[src/rtl/conv_output_buffer.sv]
// Rescale/saturate stage plus FWFT result FIFO feeding the next layer, with row/column tagging.
// Optional build macro RELU_EN clamps negative outputs to zero after saturation.
module conv_output_buffer #(
    parameter int DATA_WIDTH     = 32,
    parameter int OUT_WIDTH      = 16,
    parameter int FRACTION_SHIFT = 8,
    parameter int FIFO_DEPTH     = 16,
    parameter int FIFO_AW        = 4,
    parameter int OUT_COLS       = 4,
    parameter int OUT_ROWS       = 3
) (
    input  logic                  clock,
    input  logic                  reset,
    input  logic                  in_valid,
    input  logic [DATA_WIDTH-1:0] in_data,
    input  logic                  conv_done,
    input  logic                  out_ready,
    output logic                  out_valid,
    output logic [OUT_WIDTH-1:0]  out_data,
    output logic [15:0]           out_col,
    output logic [15:0]           out_row,
    output logic                  frame_done,
    output logic                  overflow_err,
    output logic                  count_err
);

    typedef enum logic [1:0] {
        IDLE    = 2'd0,
        COLLECT = 2'd1,
        DRAIN   = 2'd2
    } state_t;

    localparam logic signed [DATA_WIDTH-1:0] SAT_MAX_C =
        {{(DATA_WIDTH-OUT_WIDTH+1){1'b0}}, {(OUT_WIDTH-1){1'b1}}};
    localparam logic signed [DATA_WIDTH-1:0] SAT_MIN_C =
        {{(DATA_WIDTH-OUT_WIDTH+1){1'b1}}, {(OUT_WIDTH-1){1'b0}}};
    localparam logic [FIFO_AW:0]   DEPTH_C    = (FIFO_AW+1)'(FIFO_DEPTH);
    localparam logic [FIFO_AW:0]   CNT_ONE_C  = {{FIFO_AW{1'b0}}, 1'b1};
    localparam logic [FIFO_AW-1:0] PTR_ONE_C  = {{(FIFO_AW-1){1'b0}}, 1'b1};
    localparam logic [15:0]        LAST_COL_C = 16'(OUT_COLS - 1);
    localparam logic [15:0]        LAST_ROW_C = 16'(OUT_ROWS - 1);
    localparam logic [15:0]        FRAME_LEN_C = 16'(OUT_COLS * OUT_ROWS);

    // Arithmetic shift then clamp to the signed output range (optionally ReLU).
    function automatic logic [OUT_WIDTH-1:0] scale_sat(input logic signed [DATA_WIDTH-1:0] acc);
        logic signed [DATA_WIDTH-1:0] shifted;
        logic [OUT_WIDTH-1:0]         result;
        shifted = acc >>> FRACTION_SHIFT;
        if (shifted > SAT_MAX_C) begin
            result = SAT_MAX_C[OUT_WIDTH-1:0];
        end else if (shifted < SAT_MIN_C) begin
            result = SAT_MIN_C[OUT_WIDTH-1:0];
        end else begin
            result = shifted[OUT_WIDTH-1:0];
        end
`ifdef RELU_EN
        if (result[OUT_WIDTH-1]) begin
            result = {OUT_WIDTH{1'b0}};
        end
`endif
        return result;
    endfunction

    logic                 stage_valid_r;
    logic                 stage_last_r;
    logic [OUT_WIDTH-1:0] stage_data_r;
    logic [OUT_WIDTH-1:0] mem_r [FIFO_DEPTH];
    logic [FIFO_AW-1:0]   wr_ptr_r;
    logic [FIFO_AW-1:0]   rd_ptr_r;
    logic [FIFO_AW:0]     count_r;
    logic [FIFO_AW:0]     count_next_s;
    logic                 out_valid_r;
    logic [15:0]          col_r;
    logic [15:0]          row_r;
    logic                 frame_done_r;
    logic                 overflow_err_r;
    logic                 count_err_r;
    logic [15:0]          push_cnt_r;
    logic                 post_last_r;
    state_t               state_r;
    state_t               state_next_s;
    logic                 draining_s;
    logic                 full_s;
    logic                 pop_s;
    logic                 push_s;
    logic                 drop_s;
    logic                 last_push_s;
    logic                 last_elem_s;

    assign full_s      = (count_r == DEPTH_C);
    assign pop_s       = out_valid_r & out_ready;
    assign push_s      = stage_valid_r & (~full_s | pop_s);
    assign drop_s      = stage_valid_r & full_s & ~pop_s;
    assign last_push_s = push_s & stage_last_r;
    assign last_elem_s = (col_r == LAST_COL_C) && (row_r == LAST_ROW_C);

    assign out_valid    = out_valid_r;
    assign out_data     = out_valid_r ? mem_r[rd_ptr_r] : {OUT_WIDTH{1'b0}};
    assign out_col      = col_r;
    assign out_row      = row_r;
    assign frame_done   = frame_done_r;
    assign overflow_err = overflow_err_r;
    assign count_err    = count_err_r;

    // Scale stage: one register between the MA tree and the FIFO.
    always_ff @(posedge clock or posedge reset) begin
        if (reset) begin
            stage_valid_r <= 1'b0;
            stage_last_r  <= 1'b0;
            stage_data_r  <= {OUT_WIDTH{1'b0}};
        end else begin
            stage_valid_r <= in_valid;
            stage_last_r  <= in_valid & conv_done;
            if (in_valid) begin
                stage_data_r <= scale_sat(in_data);
            end else begin
                stage_data_r <= stage_data_r;
            end
        end
    end

    // FIFO occupancy after this cycle's push/pop.
    always_comb begin
        count_next_s = count_r;
        case ({push_s, pop_s})
            2'b10:   count_next_s = count_r + CNT_ONE_C;
            2'b01:   count_next_s = count_r - CNT_ONE_C;
            default: count_next_s = count_r;
        endcase
    end

    // FIFO storage, pointers and registered head-valid flag.
    always_ff @(posedge clock or posedge reset) begin
        if (reset) begin
            for (int i = 0; i < FIFO_DEPTH; i++) begin
                mem_r[i] <= {OUT_WIDTH{1'b0}};
            end
            wr_ptr_r    <= {FIFO_AW{1'b0}};
            rd_ptr_r    <= {FIFO_AW{1'b0}};
            count_r     <= {(FIFO_AW+1){1'b0}};
            out_valid_r <= 1'b0;
        end else begin
            if (push_s) begin
                mem_r[wr_ptr_r] <= stage_data_r;
                wr_ptr_r        <= wr_ptr_r + PTR_ONE_C;
            end
            if (pop_s) begin
                rd_ptr_r <= rd_ptr_r + PTR_ONE_C;
            end
            count_r     <= count_next_s;
            out_valid_r <= (count_next_s != {(FIFO_AW+1){1'b0}});
        end
    end

    // Output row/column tag advances on every pop; frame_done follows the last element.
    always_ff @(posedge clock or posedge reset) begin
        if (reset) begin
            col_r        <= 16'd0;
            row_r        <= 16'd0;
            frame_done_r <= 1'b0;
        end else begin
            frame_done_r <= pop_s & last_elem_s;
            if (pop_s) begin
                if (col_r == LAST_COL_C) begin
                    col_r <= 16'd0;
                    row_r <= (row_r == LAST_ROW_C) ? 16'd0 : row_r + 16'd1;
                end else begin
                    col_r <= col_r + 16'd1;
                end
            end
        end
    end

    // Push counter and sticky error flags.
    always_ff @(posedge clock or posedge reset) begin
        if (reset) begin
            push_cnt_r     <= 16'd0;
            overflow_err_r <= 1'b0;
            count_err_r    <= 1'b0;
        end else begin
            if (push_s) begin
                push_cnt_r <= stage_last_r ? 16'd0 : push_cnt_r + 16'd1;
            end
            if (drop_s) begin
                overflow_err_r <= 1'b1;
            end
            if ((last_push_s && ((push_cnt_r + 16'd1) != FRAME_LEN_C)) || (conv_done && !in_valid)) begin
                count_err_r <= 1'b1;
            end
        end
    end

    // Frame state register.
    always_ff @(posedge clock or posedge reset) begin
        if (reset) begin
            state_r <= IDLE;
        end else begin
            state_r <= state_next_s;
        end
    end

    // Frame state transitions; a drain overlapped by the next frame returns to COLLECT.
    always_comb begin
        state_next_s = state_r;
        case (state_r)
            IDLE: begin
                if (last_push_s) begin
                    state_next_s = DRAIN;
                end else if (in_valid || push_s) begin
                    state_next_s = COLLECT;
                end else begin
                    state_next_s = IDLE;
                end
            end
            COLLECT: begin
                if (last_push_s) begin
                    state_next_s = DRAIN;
                end else begin
                    state_next_s = COLLECT;
                end
            end
            DRAIN: begin
                if (frame_done_r) begin
                    state_next_s = (post_last_r || push_s) ? COLLECT : IDLE;
                end else begin
                    state_next_s = DRAIN;
                end
            end
            default: state_next_s = IDLE;
        endcase
    end

    // State decode.
    always_comb begin
        draining_s = 1'b0;
        case (state_r)
            DRAIN:   draining_s = 1'b1;
            default: draining_s = 1'b0;
        endcase
    end

    // Remembers that the next frame started pushing while the previous one drains.
    always_ff @(posedge clock or posedge reset) begin
        if (reset) begin
            post_last_r <= 1'b0;
        end else if (!draining_s) begin
            post_last_r <= 1'b0;
        end else if (push_s && !stage_last_r) begin
            post_last_r <= 1'b1;
        end else begin
            post_last_r <= post_last_r;
        end
    end

endmodule

[config.mk]
export PLATFORM = ihp-sg13g2
export DESIGN_NAME = conv_output_buffer
export DESIGN_NICKNAME = d
export VERILOG_FILES = /design/src/rtl/conv_output_buffer.sv
export SDC_FILE = /design/constraint.sdc
export NUM_CORES = 1
export LEC_CHECK = 0
export ABC_AREA = 1
export BUFFER_PORTS_ARGS = -buffer_cell sg13g2_buf_2
export CORE_MARGIN = 20
export CORE_UTILIZATION = 55
export CTS_CLUSTER_DIAMETER = 80
export CTS_CLUSTER_SIZE = 7
export DETAILED_ROUTE_END_ITERATION = 10
export PLACE_DENSITY = 0.76
export SLEW_MARGIN = 20
export SYNTH_ARGS = -nofsm -noshare
export SYNTH_HDL_FRONTEND = slang
export SYNTH_SLANG_ARGS = --single-unit
[constraint.sdc]
create_clock -name clock -period 18 [get_ports clock]
set_clock_uncertainty 0.15 [all_clocks]
set_input_delay 3.6 -clock clock [delete_from_list [all_inputs] [get_ports clock]]
set_output_delay 3.6 -clock clock [all_outputs]
set_load 0.02 [all_outputs]
# Yosys cells after proc, flatten, opt, wreduce, memory -nomap -nowiden
# Index checks and enable logic that the tools add are counted.
dict set report word_totals {
  regBits 339
  in_bits 37
  out_inout_bits 52
  word_cells 80
}
dict set report op_classes {
  n_addsub 7
  n_lt_le_gt_ge 5
  n_eq_ne 6
  muxes 13
  bitwise_logic 12
  n_reduce_logical 8
}
# operator count
set ops {}
lappend ops {{$bwmux 256} 1}
lappend ops {{$mux 16} 9}
lappend ops {{$bmux 16 s4} 1}
lappend ops {{$demux 16 s4} 1}
lappend ops {{$add 16x1->16 const B} 3}
lappend ops {{$eq 16x2->1 const B} 2}
lappend ops {{$gt 24x16->1 const B} 1}
lappend ops {{$lt 24x16->1 const B} 1}
lappend ops {{$ne 16x4->1 const B} 1}
lappend ops {{$ge 5x5->1 const B} 2}
lappend ops {{$not 4->5} 2}
lappend ops {{$pmux 5 s2} 1}
lappend ops {{$add 4x1->4 const B} 2}
lappend ops {{$and 1x1->1} 7}
lappend ops {{$add 5x1->5 const B} 1}
lappend ops {{$eq 5x5->1 const B} 1}
lappend ops {{$lt 5x1->1 const B} 1}
lappend ops {{$reduce_bool 5->1} 1}
lappend ops {{$sub 5x1->5 const B} 1}
lappend ops {{$logic_and 1x1->1} 4}
lappend ops {{$eq 2x1->1 const B} 1}
lappend ops {{$eq 2x2->1 const B} 1}
lappend ops {{$not 1->1} 2}
lappend ops {{$reduce_and 2->1} 1}
lappend ops {{3 further kinds} 3}

# Longest topological paths before layout
# Gate-level depths: netlist (run 1).
dict set report logic_depth {
  word_depth 7
  ltp_mapped 16
}

# Worst setup path before layout (run 1)
# OpenSTA, ideal clock, no wires.
dict set report synth_timing {
  kind {input port to flip-flop}
  startpoint {input out_ready}
  endpoint {register row_r[15], in the netlist out_row[15]}
  arrival_time_ps 4567
  t_required_ps 17725
  slack_ps 13159
  cell_stages 9
  path_buffers 1
  path_cell_list {nand2_1 -> buf_4 -> nor3_2 -> nand2_1 -> nor4_2 -> inv_2 -> nor2_1 -> nand3_1 -> xnor2_1}
}
dict set report synth_via {
  elab_chain_cells 2
}
# element line
set synth_rtl {}
lappend synth_rtl {{from (decl)} 17} ;# input logic out_ready,
lappend synth_rtl {{$and 1x1->1} 91} ;# assign pop_s = out_valid_r & out_ready;
lappend synth_rtl {{$reduce_and 2->1 (no line)} n/a}
lappend synth_rtl {{to (signal assigned)} 166} ;# row_r <= (row_r == LAST_ROW_C) ? 16'd0 : row_r + 16'd1;
lappend synth_rtl {{to (decl)} 74} ;# logic [15:0] row_r;
# No other way between the ends.
# A chain may end at the register's enable or synchronous reset.

# Final worst setup path (run 1)
dict set report layout_timing {
  startpoint {register rd_ptr_r[0]}
  endpoint {output out_data[15]}
}
dict set report layout_via {
  elab_chain_cells 5
}
# element line
set layout_rtl {}
lappend layout_rtl {{from (decl)} 69} ;# logic [FIFO_AW-1:0] rd_ptr_r;
lappend layout_rtl {{from (signal assigned)} 139} ;# rd_ptr_r <= {FIFO_AW{1'b0}};
lappend layout_rtl {{from (signal assigned)} 148} ;# rd_ptr_r <= rd_ptr_r + PTR_ONE_C;
lappend layout_rtl {{$not 4->5 (not written as such)} 98} ;# assign out_data = out_valid_r ? mem_r[rd_ptr_r] : {OUT_WIDTH{1'b0}};
lappend layout_rtl {{$bmux 16 s4} 98}
lappend layout_rtl {{$mux 16 (not written as such) (2 in series)} 98}
lappend layout_rtl {{$mux 16} 98}
lappend layout_rtl {{to (decl)} 19} ;# output logic [OUT_WIDTH-1:0] out_data,
# No other way between the ends. The select of a mux whose other input is x is not followed.

==> impl_summary.txt, run 1 <==
----------------------------------------------------
[Layout]
  Area Growth Syn to Fin ... 14.1%
  Antenna diode count ... 0
  Layout cell share with drive strength beyond 1 ... 8.62%
  Combined area of the multi-input logic cells ... 10,700 um2
  Fill count ... 2,456
  Cell Count, Final, Fillers Out ... ~2,000
  Summed area of non-filler cells in the final layout ... 32,800 um2
  Number of nets in the final layout ... 2,026
  Sequential cell area ... 16,600 um2

[Pwr]
  Leakage ... approximately 1400 nW
  Areal power density over the cells ... ~89 nW/um2
  Sum of internal, switching and leakage power ... 2.92 mW
  Worst-case vdd ir drop ... 0.00209 V

[CTS]
  Clock latency of the later-clocked register in the worst-skew pair ... 330 ps
  Master cell of the clock root buffer ... sg13g2_buf_8
  CTS sink count ... 339
  Clock tree from TritonCTS ... built
  TritonCTS buffer count ... 58
  Number of hold buffers added after cts ... 0
  CTS Buffer Depth ... 3
  Number of setup buffers added after CTS ... 0
  Count of cells resized by post-cts repair ... 0
  CTS H-tree lvls ... 3
  Clock transition at path regs ... 20 ps

[Worst setup path]
  Number of buffers and inverters on the critical path ... 6
  Kind of start point of the critical path ... register
  Most used cell along the critical path ... sg13g2_buf_1
  Required arrival time at the worst endpoint ... between 10,000 and 15,000 ps
  Levels on crit path ... 11
  Cell family contributing the most delay on the critical path ... buffers and inverters
  Critical register-to-register path endpoint ... mem_r[118]
  Category of the most critical setup path ... register to output port
  Worst reg2reg path startpoint ... out_valid
  Cell with the biggest individual delay on the critical path ... sg13g2_dfrbpq_1
  Count of cells along the worst register-to-register path ... 11
  Longest individual stage delay on the worst path ... 230 ps
  Nature of the critical path endpoint ... output port
  Ordered cell list for the critical path ... buf_1 -> inv_1 -> buf_1 -> buf_1 -> buf_1 -> nand2b_1 -> nand3_1 -> nand3_1 -> nand3_1 -> a21oi_1 -> buf_2
  Arrival time of data at the critical path endpoint ... about 2100 ps
  Crit Path Max Fanout ... 8
  Setup slack on the worst flop-to-flop path ... 15,730 ps

[Routing]
  Iteration count of the initial detailed-routing pass ... 5
  Count of nets left with antenna violations after detail routing ... 0
  Drt wl/cell ... 28.1 um
  Via count normalized by instance count ... 6.59
  Detailed-route wire length ... 56,100 um
  Post-route DRC violation count ... 0
  Vias ... 13,100
  First DRT Iteration DRCs ... around 790

[Timing]
  Pins over their fanout limit ... 0
  Final count of hold timing violations ... 0
  Number of setup violations in the final report ... 0
  Slew Viols, Final ... 0
  Worst hold margin ... 131 ps
  Total Negative Setup Slacks ... 0 ps
  Actual slew at the worst max-slew pin ... a little under 600 ps
  Final Critical Period ... 5890 ps
  Post-route fraction of the period consumed by the critical path ... 32.7%
  Unrepaired setup endpoints after global routing ... no
  Headroom to the max-slew limit ... 76.8%
  Achievable clock frequency ... 0.170 GHz

[Die]
  Number of top-level pins ... 89
  Chip width ... between 200 and 300 um
  Row count ... 59
  Core region area ... 51,000 um2
  Die ar. ... around 72,000 um2
  Die height ... 269 um
  Initial standard-cell utilization of the core ... 56.5%
  Tap Count ... 0

[Run]
  Count of max-cap constraint violations ... 0

[Synth]
  Biggest area contributors in the synthesized netlist ... sg13g2_dfrbpq_1 (58%), sg13g2_o21ai_1 (9.6%), sg13g2_nand2_1 (8.7%), sg13g2_nand3_1 (5.9%), sg13g2_nand2b_1 (4.0%)
  Number of register bits inferred by synthesis ... about 340
  Area leader, netlist ... sg13g2_dfrbpq_1
  Top cell types by occurrence after synthesis ... sg13g2_nand2_1 (346), sg13g2_dfrbpq_1 (339), sg13g2_o21ai_1 (306)
  Unique masters post-synth ... 32
  Cell area after synthesis ... 28,800 um2
  Post-synthesis net count ... 1,798
  Share of Yosys cell area claimed by the top area cell type ... 57.7%
  Gate count of the mapped netlist ... roughly 1,800
  Commonest register cell after synthesis ... sg13g2_dfrbpq_1
  Dominant cell by count in the synthesized netlist ... sg13g2_nand2_1
  Portion of the post-synthesis area used by sequential elements ... 57.7%
  Synth warnings ... 1
  Syn Area/Cell ... 16.3 um2

[Hold path]
  Hold-critical path endpoint ... overflow_err
  Critical hold path startpoint ... overflow_err
  Hold path cells ... 1
  Type of the worst min-delay path ... register to register

[Placement]
  Placed wire-length estimate ... 41,400 um
  Port Buffers ... 80
  Weighted congestion reported at the end of routability-driven placement ... 0.510
  Post-Place Cells ... about 1,900
  Instance area at placement ... 30,100 um2

[Global route]
  Global router's overall resource usage ... roughly a tenth
  Global-route congestion overflow total ... 0
  First-pass GRT wire length ... 88,200 um
  Initial antenna violation count ... 0
  Maximum number of pins on one net before global-route repair ... 9
  Vias in the first global route ... 13,000

[Run status]
  Status ... finished clean

----------------------------------------------------
-- power breakdown --
part,switching [mW],internal (mW)
registers,0.101,1.41
logic,0.430,0.261
clock network,0.231,0.485
-- registers in the layout (all words and copies together), names as in the netlist --
register and flops:
stage_last_r 1, out_col 16, overflow_err 1, stage_data_r 16
rd_ptr_r 4, push_cnt_r 16, frame_done 1, mem_r 256
count_err 1, stage_valid_r 1, wr_ptr_r 4, out_row 16
out_valid 1, count_r 5
-- kinds of logic after synthesis --
family	Yosys count	synth area share, %
compound gates	403	12.9
xor+xnor	37	1.87
simple gates	772	22.4
mux	1	0.0631
buf+inv	209	5.08
flops	339	57.7
-- cell usage in the layout, fill, tap and decap left out, types with 14 or more instances in the layout --
cell             netlist  final
sg13g2_o21ai_1       306    306
sg13g2_xnor2_1        33     33
sg13g2_buf_16          0     56
sg13g2_nand2_1       346    346
sg13g2_buf_2          33     80
sg13g2_inv_1          74     74
sg13g2_nand2b_1      127    127
sg13g2_a22oi_1        20     20
sg13g2_a21oi_1        73     73
sg13g2_nor3_1         14     14
sg13g2_buf_1          96    219
sg13g2_nand3_1       186    186
sg13g2_dfrbpq_1      339    339
sg13g2_nor2_1         46     46
-- layout make-up --
cell class | count | area share, %
clock buffer | 65 | 8.38
clock inverter | 1 | 0.0332
inverter | 78 | 1.33
timing repair buffer | 299 | 7.05
sequential | 339 | 50.6
multi-input combinational | 1213 | 32.6
-- stage by stage --
| step | worst slack [ps] | util [%] |
|---|---|---|
| floorplan | 8330 | - |
| global placement | 12120 | 59.0 |
| detailed placement | 12090 | 59.0 |
| CTS | 12040 | 64.4 |
| global route | 11860 | 64.4 |
| finish | 12110 | 64.4 |
-- worst max-delay path by stage --
stage / start / endpoint
floorplan: reset / count_err
global placement: reset / mem_r[199]
detailed placement: reset / mem_r[215]
CTS: rd_ptr_r[0] / out_data[15]
global route: rd_ptr_r[0] / out_data[15]
finish: rd_ptr_r[0] / out_data[15]
-- layer usage --
layer,wire length (um),GRT usage [%]
Metal2,29100,25.1
Metal3,24400,15.8
Metal4,2540,0.262
Metal5,0,0
Power figures use the tool's default switching activity.
==> run 2, diff against run 1 <==
clock period = 5.5 ns   (was 18 ns; I/O delays follow)
==> run 2 against run 1 <==
Net effect:
- total power increased to 3.3 times the previous value
- register-to-register slack got worse by 13000 ps
- setup slack got worse by 10000 ps
- cell count increased by 0.45%
- clock-buffer cell count did not move
- cell area up 0.20%
- flip-flop and latch count did not move
- non-clock buffer count is 9 higher
- die area unchanged
- combinational power grew to 3.3 times the previous value
- critical endpoint is now out_data[4]
==> impl_summary.txt, run 2 (synthesized netlist as in run 1, its figures left out) <==
----------------------------------------------------
[Pwr]
  NetSw ... 2.51 mW (+230%)
  Portion of total power attributed to combinational logic ... 23.7% (about the same)
  Worst-case vdd ir drop ... 0.00424 V (+100%)
  Sw Ratio ... 26.2% (+0.14 points)
  Sequential cell fraction of total power ... 51.8% (about the same)
  Share of total power in the clock network ... 24.5% (about the same)
  Int Power ... 7.07 mW (+230%)
  Leakage ... 1350 nW (about the same)
  Areal power density over the cells ... 291 nW/um2 (+230%)

[Routing]
  Via count normalized by instance count ... 6.64 (+0.86%)
  Iteration count of the initial detailed-routing pass ... 5 (unchanged)
  Detail Route Metal3 WL ... 25,400 um (+4.0%)
  Detailed-route wire length ... 56,700 um (+1.1%)
  Metal4 layer wire length in the routed design ... 2420 um (-4.8%)
  Count of nets left with antenna violations after detail routing ... 0 (unchanged)
  Vias ... 13,300 (+1.3%)
  Wire length on Metal2 ... 28,800 um (-1.0%)
  Post-route DRC violation count ... 0 (unchanged)
  Drt wl/cell ... 28.3 um (+0.64%)
  First DRT Iteration DRCs ... 752 (-5.1%)

[CTS]
  Master cell of the clock root buffer ... sg13g2_buf_8
  CTS sink count ... 339 (unchanged)
  Clock latency of the later-clocked register in the worst-skew pair ... 330 ps (about the same)
  Number of setup buffers added after CTS ... 0 (unchanged)
  Count of cells resized by post-cts repair ... 0 (unchanged)
  CTS H-tree lvls ... 3 (unchanged)
  TritonCTS buffer count ... 58 (unchanged)
  Number of hold buffers added after cts ... 0 (unchanged)
  CTS Buffer Depth ... 3 (unchanged)
  Clock tree from TritonCTS ... built
  Clock transition at path regs ... 20 ps (about the same)

[Timing]
  Final count of hold timing violations ... 0 (unchanged)
  Actual slew at the worst max-slew pin ... 484 ps (-99.1 ps)
  Post-route fraction of the period consumed by the critical path ... 64.5%
  Total Negative Setup Slacks ... 0 ps (unchanged)
  Pins over their fanout limit ... 0 (unchanged)
  Number of setup violations in the final report ... 0 (unchanged)
  Headroom to the max-slew limit ... 80.7% (+4.0 points)
  Slew Viols, Final ... 0 (unchanged)
  Unrepaired setup endpoints after global routing ... no
  Achievable clock frequency ... 0.282 GHz
  Final Critical Period ... 3550 ps

[Worst setup path]
  Count of cells along the worst register-to-register path ... 11 (unchanged)
  Nature of the critical path endpoint ... output port
  Cell with the biggest individual delay on the critical path ... sg13g2_dfrbpq_1
  Ordered cell list for the critical path ... buf_1 -> buf_1 -> buf_1 -> buf_1 -> buf_1 -> mux2_1 -> a221oi_1 -> nand3b_1 -> a21oi_1 -> buf_2
  Critical register-to-register path endpoint ... mem_r[165]
  Category of the most critical setup path ... register to output port
  Timing startpoint of the critical path ... rd_ptr_r[0]
  End point of the critical path ... out_data[4]
  Most used cell along the critical path ... sg13g2_buf_1
  Worst reg2reg path startpoint ... out_valid
  Crit Path Max Fanout ... 8 (unchanged)
  Setup slack on the worst flop-to-flop path ... 3220 ps (-12,510 ps)
  Kind of start point of the critical path ... register
  Longest individual stage delay on the worst path ... 240 ps (about the same)
  Arrival time of data at the critical path endpoint ... 2300 ps (+160 ps)
  Required arrival time at the worst endpoint ... 4250 ps (-10,000 ps)

[Placement]
  Instance area at placement ... 30,100 um2 (+0.22%)
  Weighted congestion reported at the end of routability-driven placement ... 0.509 (-0.20%)
  Port Buffers ... 80 (unchanged)
  Placed wire-length estimate ... 41,400 um (about the same)
  Post-Place Cells ... 1,938 (+0.47%)

[Global route]
  Maximum number of pins on one net before global-route repair ... 9 (unchanged)
  First-pass GRT wire length ... 89,300 um (+1.2%)
  Global-route congestion overflow total ... 0 (unchanged)
  Global router's overall resource usage ... 10.2% (+0.15 points)
  Vias in the first global route ... 13,300 (+2.3%)
  Initial antenna violation count ... 0 (unchanged)

[Hold path]
  Hold path cells ... 2 (+1)
  Type of the worst min-delay path ... register to register

[Die]
  Number of top-level pins ... 89 (unchanged)
  Row count ... 59 (unchanged)
  Chip width ... 269 um (unchanged)
  Die height ... 269 um (unchanged)
  Core region area ... 51,000 um2 (unchanged)
  Tap Count ... 0 (unchanged)
  Die ar. ... 72,200 um2 (unchanged)
  Initial standard-cell utilization of the core ... 56.5% (unchanged)

[Layout]
  Summed area of non-filler cells in the final layout ... 32,900 um2 (+0.20%)
  Commonest cells after routing, fill and taps aside ... sg13g2_nand2_1 (346), sg13g2_dfrbpq_1 (339), sg13g2_o21ai_1 (306), sg13g2_buf_1 (228), sg13g2_nand3_1 (186)
  Layout cell share with drive strength beyond 1 ... 8.63% (+0.011 points)
  Cell Count, Final, Fillers Out ... 2,004 (+0.45%)
  Antenna diode count ... 0 (unchanged)
  Most flops, register ... mem_r
  Post-layout utilization of the core ... 64.6% (+0.13 points)
  Number of nets in the final layout ... 2,035 (+0.44%)
  Area Growth Syn to Fin ... 14.3%
  Most common cell after layout, fill and taps aside ... sg13g2_nand2_1
  Max reg flops ... 256 (unchanged)

[Run status]
  Status ... finished clean

[Run]
  Count of max-cap constraint violations ... 0 (unchanged)

----------------------------------------------------
[run 2: layout make-up]
type | count | area, um2
inverter | 78 | 437
clock buffer | 65 | 2750
multi-input combinational | 1213 | 10700
timing repair buffer | 308 | 2380
sequential | 339 | 16600
clock inverter | 1 | 10.9
fill | 2451 | 18100
[run 2: worst min path at each step]
stage                 startpoint  slack [ps]           end
finish                 mem_r[41]         130     mem_r[41]
global route            mem_r[5]         140      mem_r[5]
CTS                    mem_r[42]         140     mem_r[42]
detailed placement  overflow_err         130  overflow_err
global placement      mem_r[123]         120    mem_r[123]
floorplan             mem_r[100]         120    mem_r[100]
[run 2: power by group through the flow]
stage	registers, mW	logic (mW)	clock network, mW
4_1_cts	4.96	2.27	2.36
2_1_floorplan	4.92	1.55	0
3_3_place_gp	4.95	2.17	0
6_report	4.96	2.28	2.35
3_5_place_dp	4.98	2.24	0
5_1_grt	5.02	2.54	2.44
[run 2: critical path, delay by kind of cell (launching register included)]
family | cells | cell delay, ps
buffers and inverters | 6 | 1180
and+or+nand+nor | 1 | 120
AOI/OAI and AO/OA | 2 | 220
muxes | 1 | 200
DFF | 1 | 240
[run 2: layer usage]
| metal | vias to the layer above | GRT usage (%) | part of all wire, % |
|---|---|---|---|
| Metal1 | 6645 | - | - |
| Metal2 | 6292 | 25.3 | 51 |
| Metal3 | 372 | 16.2 | 45 |
| Metal4 | 6 | 0.250 | 4.3 |
| Metal5 | - | 0 | 0.085 |
[run 2: stage by stage]
step	total power [mW]	setup WS [ps]	hold WS, ps
2_1_floorplan	6.47	1160	116
3_3_place_gp	7.12	2340	125
3_5_place_dp	7.21	2310	128
4_1_cts	9.58	1930	136
5_1_grt	10.0	1780	145
6_report	9.59	1950	134
